===== src/rtl/mips_cpu_load_store_unit_pkg.sv =====
// Shared opcodes, state type and lane helpers
// for the MIPS load/store unit.
package mips_cpu_pkg;

  localparam logic [5:0] OP_LB  = 6'h20;
  localparam logic [5:0] OP_LH  = 6'h21;
  localparam logic [5:0] OP_LWL = 6'h22;
  localparam logic [5:0] OP_LW  = 6'h23;
  localparam logic [5:0] OP_LBU = 6'h24;
  localparam logic [5:0] OP_LHU = 6'h25;
  localparam logic [5:0] OP_LWR = 6'h26;
  localparam logic [5:0] OP_SB  = 6'h28;
  localparam logic [5:0] OP_SH  = 6'h29;
  localparam logic [5:0] OP_SW  = 6'h2B;

  typedef enum logic [1:0] {
    IDLE = 2'd0,
    REQ  = 2'd1,
    WAIT = 2'd2
  } lsu_state_t;

  function automatic logic op_legal(
    input logic [5:0] op,
    input logic [1:0] a
  );
    logic ok;
    ok = 1'b0;
    case (op)
      OP_LB, OP_LBU, OP_SB,
      OP_LWL, OP_LWR:        ok = 1'b1;
      OP_LH, OP_LHU, OP_SH:  ok = ~a[0];
      OP_LW, OP_SW:          ok = (a == 2'b00);
      default:               ok = 1'b0;
    endcase
    return ok;
  endfunction

  function automatic logic [3:0] lane_be(
    input logic [5:0] op,
    input logic [1:0] a
  );
    logic [3:0] be;
    be = 4'b1111;
    case (op)
      OP_SB:   be = 4'b0001 << a;
      OP_SH:   be = a[1] ? 4'b1100 : 4'b0011;
      default: be = 4'b1111;
    endcase
    return be;
  endfunction

  function automatic logic [31:0] lane_wd(
    input logic [5:0]  op,
    input logic [31:0] d
  );
    logic [31:0] w;
    case (op)
      OP_SB:   w = {4{d[7:0]}};
      OP_SH:   w = {2{d[15:0]}};
      default: w = d;
    endcase
    return w;
  endfunction

endpackage


===== src/rtl/mips_cpu_load_store_unit_if.sv =====
// Avalon-MM master bus between the load/store
// unit and memory.
interface mips_cpu_load_store_unit_if;

  logic [31:0] avm_address;
  logic        avm_read;
  logic        avm_write;
  logic [3:0]  avm_byteenable;
  logic [31:0] avm_writedata;
  logic [31:0] avm_readdata;
  logic        avm_waitrequest;

  modport master (
    output avm_address,
    output avm_read,
    output avm_write,
    output avm_byteenable,
    output avm_writedata,
    input  avm_readdata,
    input  avm_waitrequest
  );

  modport slave (
    input  avm_address,
    input  avm_read,
    input  avm_write,
    input  avm_byteenable,
    input  avm_writedata,
    output avm_readdata,
    output avm_waitrequest
  );

endinterface


===== src/rtl/mips_cpu_load_extend.sv =====
// Load lane selection, sign/zero extension and
// LWL/LWR merge with the old rt value.
module mips_cpu_load_extend
  import mips_cpu_pkg::*;
(
  input  logic [5:0]  opcode,
  input  logic [1:0]  ofs,
  input  logic [31:0] rdata,
  input  logic [31:0] rt_old,
  output logic [31:0] load_data
);

  logic [7:0]  b;
  logic [15:0] h;

  always_comb begin
    b = rdata[{ofs, 3'b000} +: 8];
    h = ofs[1] ? rdata[31:16] : rdata[15:0];
    load_data = rdata;
    case (opcode)
      OP_LB:  load_data = {{24{b[7]}}, b};
      OP_LBU: load_data = {24'h0, b};
      OP_LH:  load_data = {{16{h[15]}}, h};
      OP_LHU: load_data = {16'h0, h};
      OP_LWL: begin
        case (ofs)
          2'd0:    load_data = {rdata[7:0], rt_old[23:0]};
          2'd1:    load_data = {rdata[15:0], rt_old[15:0]};
          2'd2:    load_data = {rdata[23:0], rt_old[7:0]};
          default: load_data = rdata;
        endcase
      end
      OP_LWR: begin
        case (ofs)
          2'd0:    load_data = rdata;
          2'd1:    load_data = {rt_old[31:24], rdata[31:8]};
          2'd2:    load_data = {rt_old[31:16], rdata[31:16]};
          default: load_data = {rt_old[31:8], rdata[31:24]};
        endcase
      end
      default: load_data = rdata;
    endcase
  end

endmodule


===== src/rtl/mips_cpu_load_store_unit.sv =====
// Multi-cycle Avalon-MM load/store engine fed by
// the ALU effective address.
module mips_cpu_load_store_unit
  import mips_cpu_pkg::*;
#(
  parameter int READ_LATENCY = 1
) (
  input  logic        clk,
  input  logic        reset_n,
  input  logic        start,
  input  logic [5:0]  opcode,
  input  logic [31:0] eff_addr,
  input  logic [31:0] store_data,
  input  logic [31:0] rt_old,
  output logic        busy,
  output logic        done,
  output logic [31:0] load_data,
  output logic        addr_error,
  mips_cpu_load_store_unit_if.master avm
);

  localparam logic [1:0] CNT_INIT = 2'(READ_LATENCY - 1);

  lsu_state_t  state_q, state_d;
  logic [5:0]  op_q, op_d;
  logic [1:0]  ofs_q, ofs_d;
  logic [31:0] rt_q, rt_d;
  logic [1:0]  cnt_q, cnt_d;
  logic        done_q, done_d;
  logic        err_q, err_d;
  logic [31:0] ld_q, ld_d;
  logic [31:0] addr_q, addr_d;
  logic        rd_q, rd_d;
  logic        wr_q, wr_d;
  logic [3:0]  be_q, be_d;
  logic [31:0] wd_q, wd_d;
  logic [31:0] ext_data;

  mips_cpu_load_extend u_ext (
    .opcode    (op_q),
    .ofs       (ofs_q),
    .rdata     (avm.avm_readdata),
    .rt_old    (rt_q),
    .load_data (ext_data)
  );

  always_comb begin
    state_d = state_q;
    op_d    = op_q;
    ofs_d   = ofs_q;
    rt_d    = rt_q;
    cnt_d   = cnt_q;
    done_d  = 1'b0;
    err_d   = 1'b0;
    ld_d    = ld_q;
    addr_d  = addr_q;
    rd_d    = rd_q;
    wr_d    = wr_q;
    be_d    = be_q;
    wd_d    = wd_q;
    case (state_q)
      IDLE: begin
        if (start && op_legal(opcode, eff_addr[1:0])) begin
          op_d    = opcode;
          ofs_d   = eff_addr[1:0];
          rt_d    = rt_old;
          addr_d  = {eff_addr[31:2], 2'b00};
          be_d    = lane_be(opcode, eff_addr[1:0]);
          wd_d    = lane_wd(opcode, store_data);
          rd_d    = ~opcode[3];
          wr_d    = opcode[3];
          state_d = REQ;
        end else if (start) begin
          err_d = 1'b1;
        end
      end
      REQ: begin
        if (!avm.avm_waitrequest) begin
          rd_d = 1'b0;
          wr_d = 1'b0;
          if (wr_q) begin
            done_d  = 1'b1;
            state_d = IDLE;
          end else begin
            cnt_d   = CNT_INIT;
            state_d = WAIT;
          end
        end
      end
      WAIT: begin
        if (cnt_q == 2'd0) begin
          ld_d    = ext_data;
          done_d  = 1'b1;
          state_d = IDLE;
        end else begin
          cnt_d = cnt_q - 2'd1;
        end
      end
      default: state_d = IDLE;
    endcase
  end

  always_ff @(posedge clk) begin
    if (!reset_n) begin
      state_q <= IDLE;
      op_q    <= '0;
      ofs_q   <= '0;
      rt_q    <= '0;
      cnt_q   <= '0;
      done_q  <= 1'b0;
      err_q   <= 1'b0;
      ld_q    <= '0;
      addr_q  <= '0;
      rd_q    <= 1'b0;
      wr_q    <= 1'b0;
      be_q    <= '0;
      wd_q    <= '0;
    end else begin
      state_q <= state_d;
      op_q    <= op_d;
      ofs_q   <= ofs_d;
      rt_q    <= rt_d;
      cnt_q   <= cnt_d;
      done_q  <= done_d;
      err_q   <= err_d;
      ld_q    <= ld_d;
      addr_q  <= addr_d;
      rd_q    <= rd_d;
      wr_q    <= wr_d;
      be_q    <= be_d;
      wd_q    <= wd_d;
    end
  end

  assign busy               = (state_q != IDLE);
  assign done               = done_q;
  assign addr_error         = err_q;
  assign load_data          = ld_q;
  assign avm.avm_address    = addr_q;
  assign avm.avm_read       = rd_q;
  assign avm.avm_write      = wr_q;
  assign avm.avm_byteenable = be_q;
  assign avm.avm_writedata  = wd_q;

endmodule


===== src/flat_wrapper.sv =====
// flat-port wrapper written by rule: the top's interface ports become plain ports
module mips_cpu_load_store_unit_flat import mips_cpu_pkg::*;
#(
  parameter int READ_LATENCY = 1
)
  (clk, reset_n, start, opcode, eff_addr, store_data, rt_old, busy, done, load_data, addr_error, avm_avm_address, avm_avm_read, avm_avm_write, avm_avm_byteenable, avm_avm_writedata, avm_avm_readdata, avm_avm_waitrequest);
  mips_cpu_load_store_unit_if avm_i ();
  input  logic clk;
  input  logic reset_n;
  input  logic start;
  input  logic [5:0] opcode;
  input  logic [31:0] eff_addr;
  input  logic [31:0] store_data;
  input  logic [31:0] rt_old;
  output logic busy;
  output logic done;
  output logic [31:0] load_data;
  output logic addr_error;
  output wire logic [$bits(avm_i.avm_address)-1:0] avm_avm_address;
  output wire logic [$bits(avm_i.avm_read)-1:0] avm_avm_read;
  output wire logic [$bits(avm_i.avm_write)-1:0] avm_avm_write;
  output wire logic [$bits(avm_i.avm_byteenable)-1:0] avm_avm_byteenable;
  output wire logic [$bits(avm_i.avm_writedata)-1:0] avm_avm_writedata;
  input wire logic [$bits(avm_i.avm_readdata)-1:0] avm_avm_readdata;
  input wire logic [$bits(avm_i.avm_waitrequest)-1:0] avm_avm_waitrequest;
  assign avm_avm_address = avm_i.avm_address;
  assign avm_avm_read = avm_i.avm_read;
  assign avm_avm_write = avm_i.avm_write;
  assign avm_avm_byteenable = avm_i.avm_byteenable;
  assign avm_avm_writedata = avm_i.avm_writedata;
  assign avm_i.avm_readdata = avm_avm_readdata;
  assign avm_i.avm_waitrequest = avm_avm_waitrequest;
  mips_cpu_load_store_unit #(.READ_LATENCY(READ_LATENCY)) u_core (.clk(clk), .reset_n(reset_n), .start(start), .opcode(opcode), .eff_addr(eff_addr), .store_data(store_data), .rt_old(rt_old), .busy(busy), .done(done), .load_data(load_data), .addr_error(addr_error), .avm(avm_i));
endmodule

===== config.mk =====
export PLATFORM = ihp-sg13g2
export DESIGN_NAME = mips_cpu_load_store_unit_flat
export DESIGN_NICKNAME = d
export VERILOG_FILES = /design/src/rtl/mips_cpu_load_store_unit_pkg.sv /design/src/rtl/mips_cpu_load_store_unit_if.sv /design/src/rtl/mips_cpu_load_extend.sv /design/src/rtl/mips_cpu_load_store_unit.sv /design/src/flat_wrapper.sv
export SDC_FILE = /design/constraint.sdc
export NUM_CORES = 1
export LEC_CHECK = 0
export ABC_AREA = 1
export BUFFER_PORTS_ARGS = -buffer_cell sg13g2_buf_4
export CORE_MARGIN = 20
export CORE_UTILIZATION = 54
export CTS_BUF_LIST = sg13g2_buf_8 sg13g2_buf_16
export DETAILED_ROUTE_END_ITERATION = 12
export PLACE_DENSITY = 0.93
export REMOVE_ABC_BUFFERS = 1
export SLEW_MARGIN = 20
export SYNTH_ARGS = -nofsm -noshare
export SYNTH_HDL_FRONTEND = slang
export SYNTH_SLANG_ARGS = --single-unit
export TNS_END_PERCENT = 50

===== constraint.sdc =====
create_clock -name clk -period 1.4 [get_ports clk]
set_input_delay 0.14 -clock clk [delete_from_list [all_inputs] [get_ports clk]]
set_output_delay 0.14 -clock clk [all_outputs]
set_load 0.05 [all_outputs]

==> results of run 1 <==
==> kinds of logic after synthesis <==
logic type | count (synthesis) | share of synthesized area (%)
AOI/OAI and AO/OA | 412 | 27.4
buffers and inverters | 205 | 10.1
DFF | 146 | 49.5
other | 2 | 0.100
and+or+nand+nor | 232 | 12.9
==> cell type report <==
type                    instances  area share (%)
repair buffers                463            26.7
tie cells                     148            4.79
inverters                     133            3.36
clock buffers                  49            6.70
flip-flops and latches        146            31.9
clock inverters                14           0.340
multi-input cells             644            26.2
==> flip-flops by register name (all words and copies together) (netlist names), 2 cells and up <==
name	cells
u_core.avm.avm_writedata	32
u_core.load_data	32
u_core.rt_q	32
u_core.avm.avm_address	30
u_core.op_q	6
u_core.avm.avm_byteenable	4
u_core.cnt_q	2
u_core.ofs_q	2
u_core.state_q	2
==> how the worst max path moves through the flow <==
stage	start	end	slack (ns)	cells past startpoint
final	opcode[3]	u_core.avm.avm_address[4]	-0.12	13
after global routing	opcode[3]	u_core.avm.avm_address[4]	-0.09	13
after CTS	u_core.ofs_q[0]	u_core.load_data[23]	0.03	9
after detailed placement	opcode[5]	u_core.avm.avm_writedata[11]	-0.03	11
after global placement	u_core.ofs_q[1]	u_core.load_data[23]	0.04	8
after floorplan	opcode[3]	u_core.avm.avm_address[10]	-4.41	9
==> critical path: stages <==
cell	delay [ns]
buf_4	0.08
inv_1	0.09
nor3_2	0.14
nand2_1	0.12
nor2_2	0.11
nand2_1	0.12
nand2_1	0.10
nand3_1	0.15
buf_4	0.14
buf_2	0.12
buf_2	0.14
o21ai_1	0.18
a21oi_1	0.12
==> layout by cell type, fill, tap and decap left out, drive strengths merged, types with 13 or more instances in the layout <==
cell and count:
a22oi 55, dfrbpq 146, a21oi 190, nand2 90, o21ai 151, nor2b 15
nor2 78, nor3 13, dlygate4sd3 84, tiehi 146, inv 147, buf 428
==> power breakdown <==
part           total (mW)  switching [mW]  internal, mW
logic                1.20           0.665         0.533
clock network        5.02            1.61          3.42
registers            5.87          0.0622          5.81
==> layer usage <==
metal,GRT usage (%),vias to the layer above
Metal5,0,-
Metal4,2.33,39
Metal3,22.0,896
Metal2,39.6,4719
Metal1,-,4526
==> repair_timing <==
item	4_1_cts	5_1_grt
endpoints found under the hold margin	83	2
setup buffers	0	5
gates resized for setup	2	15
hold buffers	82	2
setup endpoints to repair	6	39
pin swaps	0	2
==> through the flow <==
stage          utilization (%)  TNS (ns)  cells
4_1_cts                   86.1         0   1590
6_report                  86.6    -0.989   1597
3_5_place_dp              74.8   -0.0805   1445
2_1_floorplan                -   -495.63   1071
5_1_grt                   86.6     -1.82   1597
3_3_place_gp              74.8         0   1445
==> impl_metrics.json, run 1 <==
{
  "place_ws_ns": -0.0337,
  "drt-initial-drc-count": 1127,
  "hold_path_depth": 3,
  "hold_class": "input pin to flip-flop",
  "path_max_fanout": 8,
  "clkTransAtPathRegs_ns": 0.03,
  "synth_top_area_share_pct": 49.5,
  "dr.max_layer_used": "Metal5",
  "grt_use_total_pct": 15.4,
  "synth_flop_cell": "dfrbpq_1",
  "viasPerCell": 6.37,
  "cts_htree_levels": 5,
  "holdCritStartpoint": "avm_avm_readdata[15]",
  "num_rows": 42,
  "path_class": "input pin to flip-flop",
  "p_per_area_nw_per_um2": 539,
  "whs_endpoint": "u_core.load_data[15]",
  "design_area_um2": 22400,
  "grt_max_degree": 17,
  "numClockSinks": 146,
  "clock-root-buffer": "buf_8",
  "whs_ns": 0.0184,
  "nFillCells": 771,
  "drt_first_pass_iters": 5,
  "drive_above_1_share_pct": 22.9,
  "clock_latency_ns": 0.37,
  "required_ns": 1.63,
  "power_mw": 12.1,
  "cts_buffers": 49,
  "drt-metal2-wl_um": 24100,
  "vdd_ir_drop_max_mv": 12.6,
  "wl_metal3_um": 20600,
  "gp_congestion": 0.617,
  "wl_metal4_um": 6420,
  "leakagePower_nw": 461,
  "synth_area_leaders": "dfrbpq_1 (49%), a21oi_1 (11%), o21ai_1 (9.5%)",
  "setup_viol": 22,
  "min_period_ns": 1.52,
  "synth.cell_area_um2": 14500,
  "die_y_um": 204,
  "dp_hpwl_um": 32100,
  "rrSetupSlack_ns": 0,
  "status": "finished with violations",
  "placedInstanceArea_um2": 19400,
  "fp.dieW_um": 204,
  "grt_setup_unrepaired": "true",
  "grt_pass1_wl_um": 72600,
  "multiInputGateArea_um2": 5880,
  "vias": 10180,
  "reg2reg_from": "u_core.state_q[1]",
  "drv_cap": 0,
  "start_util_pct": 55.8,
  "max_freq_mhz": 658,
  "synth_most_common_cell": "a21oi_1",
  "r2r_end": "u_core.load_data[9]",
  "yosysWarnings": 1,
  "overflow": 0,
  "grt_pass1_vias": 9565,
  "ant_nets": 0,
  "core_um2": 25900,
  "io_buffers": 240,
  "worst_setup_path_end_kind": "flip-flop",
  "critPathLaunchType": "input pin",
  "cts_tree": "built",
  "tap_cells": 0,
  "synth_cells": 997,
  "synthToLayoutAreaGrowth_pct": 55.3,
  "synth_seq_cells": 146,
  "route.detailed.wl_per_inst_um": 32.2,
  "worst_pin_slew_ns": 0.231,
  "slew_headroom_pct": 90.8,
  "grt_antenna_before_repair": 0,
  "seq_area_um2": 7160,
  "worstPathArrival_ns": 1.75,
  "final_nets": 1723,
  "drv_fanout": 1,
  "netlist_top_cells_count": "a21oi_1 (181), o21ai_1 (151), dfrbpq_1 (146)",
  "violations": "fanout limit, setup timing",
  "ys_types": 29,
  "yosysTopAreaCell": "dfrbpq_1",
  "timing.final.crit_share_pct": 108,
  "hold_viol_final": 0,
  "pin_count": 243,
  "diodes": 0,
  "reg2reg_depth": 9,
  "ys_seq_area_share_pct": 49.5,
  "synth_area_per_cell_um2": 14.5,
  "clock_path_buffers": 3,
  "setup_slack_ns": -0.119,
  "slew_violations": 0,
  "die_area_um2": 41400,
  "drt_wl_total_um": 51300,
  "drc_errors": 0,
  "skew_ns": 0.00626
}
No activity file was read; power rests on OpenSTA's default activity.
==> inputs of run 2 (changes only) <==
--- a/config.mk
+++ b/config.mk
@@ -8,10 +8,10 @@
 export ABC_AREA = 1
 export BUFFER_PORTS_ARGS = -buffer_cell sg13g2_buf_4
 export CORE_MARGIN = 20
-export CORE_UTILIZATION = 54
+export CORE_UTILIZATION = 49
 export CTS_BUF_LIST = sg13g2_buf_8 sg13g2_buf_16
 export DETAILED_ROUTE_END_ITERATION = 12
-export PLACE_DENSITY = 0.93
+export PLACE_DENSITY = 0.89
 export REMOVE_ABC_BUFFERS = 1
 export SLEW_MARGIN = 20
 export SYNTH_ARGS = -nofsm -noshare
==> constraint.sdc (replaced) <==
create_clock -name clk -period 1.3 [get_ports clk]
set_input_delay 0.13 -clock clk [delete_from_list [all_inputs] [get_ports clk]]
set_output_delay 0.13 -clock clk [all_outputs]
set_load 0.05 [all_outputs]
==> impl_metrics.json, run 2 (synthesis gave the netlist of run 1 again) <==
{
  "min_period_ns": 1.30,
  "reg2reg_from": "u_core.op_q[5]",
  "critPathLaunchType": "flip-flop",
  "timing.final.crit_share_pct": 99.9,
  "slew_headroom_pct": 89.8,
  "clock_path_buffers": 3,
  "fp.dieW_um": 212,
  "io_buffers": 240,
  "num_rows": 44,
  "crit_chain": "inv_4 > nor3_2 > nand3_1 > inv_1 > nand2_2 > nand2_2 > buf_2 > buf_1 > nand2_1 > a21oi_1",
  "grt_setup_unrepaired": "true",
  "status": "finished with violations",
  "tap_cells": 0,
  "violations": "fanout limit",
  "diodes": 0,
  "setup_viol": 0,
  "layout.cells.most_common": "buf_4",
  "ant_nets": 0,
  "finalSetupTns_ns": 0,
  "grt_use_total_pct": 13.8,
  "grt_antenna_before_repair": 0,
  "worst_pin_slew_ns": 0.255,
  "worst-path-buf-inv": 4,
  "max_freq_mhz": 770,
  "stdcell_count": 1644,
  "design_area_um2": 23200,
  "dp_hpwl_um": 33000,
  "reg2reg_depth": 10,
  "route.detailed.wl_per_inst_um": 29.1,
  "clock_latency_ns": 0.38,
  "path_class": "flip-flop to flip-flop",
  "pin_count": 243,
  "core_um2": 28500,
  "die_area_um2": 44800,
  "drt-initial-drc-count": 796,
  "placedInstanceArea_um2": 19800,
  "drive_above_1_share_pct": 24.6,
  "grt_max_degree": 17,
  "vdd_ir_drop_max_mv": 16.3,
  "critical-path-max-stage-delay_ns": 0.21,
  "leakagePower_nw": 574,
  "hold_class": "input pin to flip-flop",
  "whs_endpoint": "u_core.load_data[31]",
  "drv_cap": 0,
  "cts_buffers": 49,
  "viasPerCell": 6.00,
  "path_max_fanout": 5,
  "cts_htree_levels": 5,
  "hold_viol_final": 0,
  "critPathTopFamily": "simple AND/OR/NAND/NOR gates",
  "overflow": 0,
  "p_per_area_nw_per_um2": 559,
  "hold_path_depth": 3,
  "start_util_pct": 50.7,
  "numClockSinks": 146,
  "holdCritStartpoint": "avm_avm_readdata[31]",
  "r2r_end": "u_core.load_data[2]",
  "grt_pass1_wl_um": 69900,
  "whs_ns": 0.0262,
  "cts_tree": "built",
  "worst_setup_path_end_kind": "flip-flop",
  "grt_pass1_vias": 9430,
  "drt_wl_total_um": 47800,
  "required_ns": 1.55,
  "drc_errors": 0,
  "clkTransAtPathRegs_ns": 0.03,
  "crit_top_cell": "nand2_2",
  "drv_fanout": 1,
  "final_cell_mix": "buf_4 (259), a21oi_1 (178), o21ai_1 (151)",
  "die_y_um": 212,
  "slew_violations": 0,
  "drt_first_pass_iters": 5,
  "place_inst": 1473,
  "synthToLayoutAreaGrowth_pct": 60.6,
  "final_nets": 1770,
  "crit_path_top_delay_cell": "nand3_1",
  "skew_ns": 0.0117,
  "gp_congestion": 0.619,
  "vias": 9872,
  "rrSetupSlack_ns": 0.001,
  "worstPathArrival_ns": 1.55,
  "clock-root-buffer": "buf_8"
}
==> run 2: final cells by class <==
cell class / count / area, um2
clock inverters: 14 / 76.2
clock buffers: 49 / 1500
flip-flops and latches: 146 / 7160
tie cells: 148 / 1070
repair buffers: 510 / 6690
fillers: 1019 / 5290
inverters: 133 / 766
multi-input cells: 644 / 5930
==> run 2: metrics by stage <==
stage / setup WS (ns) / utilization, % / power, mW
final: 0.00139 / 81.4 / 13.0
after global routing: -0.0628 / 81.4 / 13.3
after CTS: 0.000872 / 80.2 / 12.9
after detailed placement: -0.249 / 69.5 / 7.41
after global placement: -0.0404 / 69.5 / 7.38
after floorplan: -4.50 / - / 6.83
==> run 2: worst max-delay path by stage <==
stage	from	end	slack, ns	cells after the start
finish	u_core.op_q[5]	u_core.load_data[2]	0.001	10
global route	u_core.op_q[5]	u_core.load_data[5]	-0.06	10
CTS	u_core.op_q[4]	u_core.load_data[30]	0.0009	10
detailed placement	opcode[3]	u_core.avm.avm_writedata[13]	-0.25	12
global placement	opcode[3]	u_core.rt_q[4]	-0.04	13
floorplan	opcode[3]	u_core.avm.avm_address[10]	-4.50	9
==> run 2: power breakdown <==
part | total [mW] | internal, mW | switching [mW]
Clock | 5.34 | 3.68 | 1.66
Sequential | 6.32 | 6.26 | 0.0612
Combinational | 1.32 | 0.615 | 0.701
==> run 2: routing by layer <==
metal   wire [um]  global-route usage [%]  up-vias
Metal1          -                       -     4620
Metal2      23400                    35.6     4588
Metal3      19900                    20.3      650
Metal4       4410                    1.11       14
Metal5         96                       0        -
==> run 2: what timing repair did <==
action                                 4_1_cts  5_1_grt
hold buffers                                88        4
setup endpoints to repair                   13       78
endpoints found under the hold margin       88        4
pin swaps                                    1       19
cloned                                       0        0
gates resized for setup                      6       35
setup buffers                                2       16
==> run 2: worst register-to-register path, stage delays in order, from the launching register on <==
cell	delay, ns
dfrbpq_2	0.19
inv_4	0.03
nor3_2	0.14
nand3_1	0.21
inv_1	0.11
nand2_2	0.08
nand2_2	0.07
buf_2	0.12
buf_1	0.09
nand2_1	0.05
a21oi_1	0.07
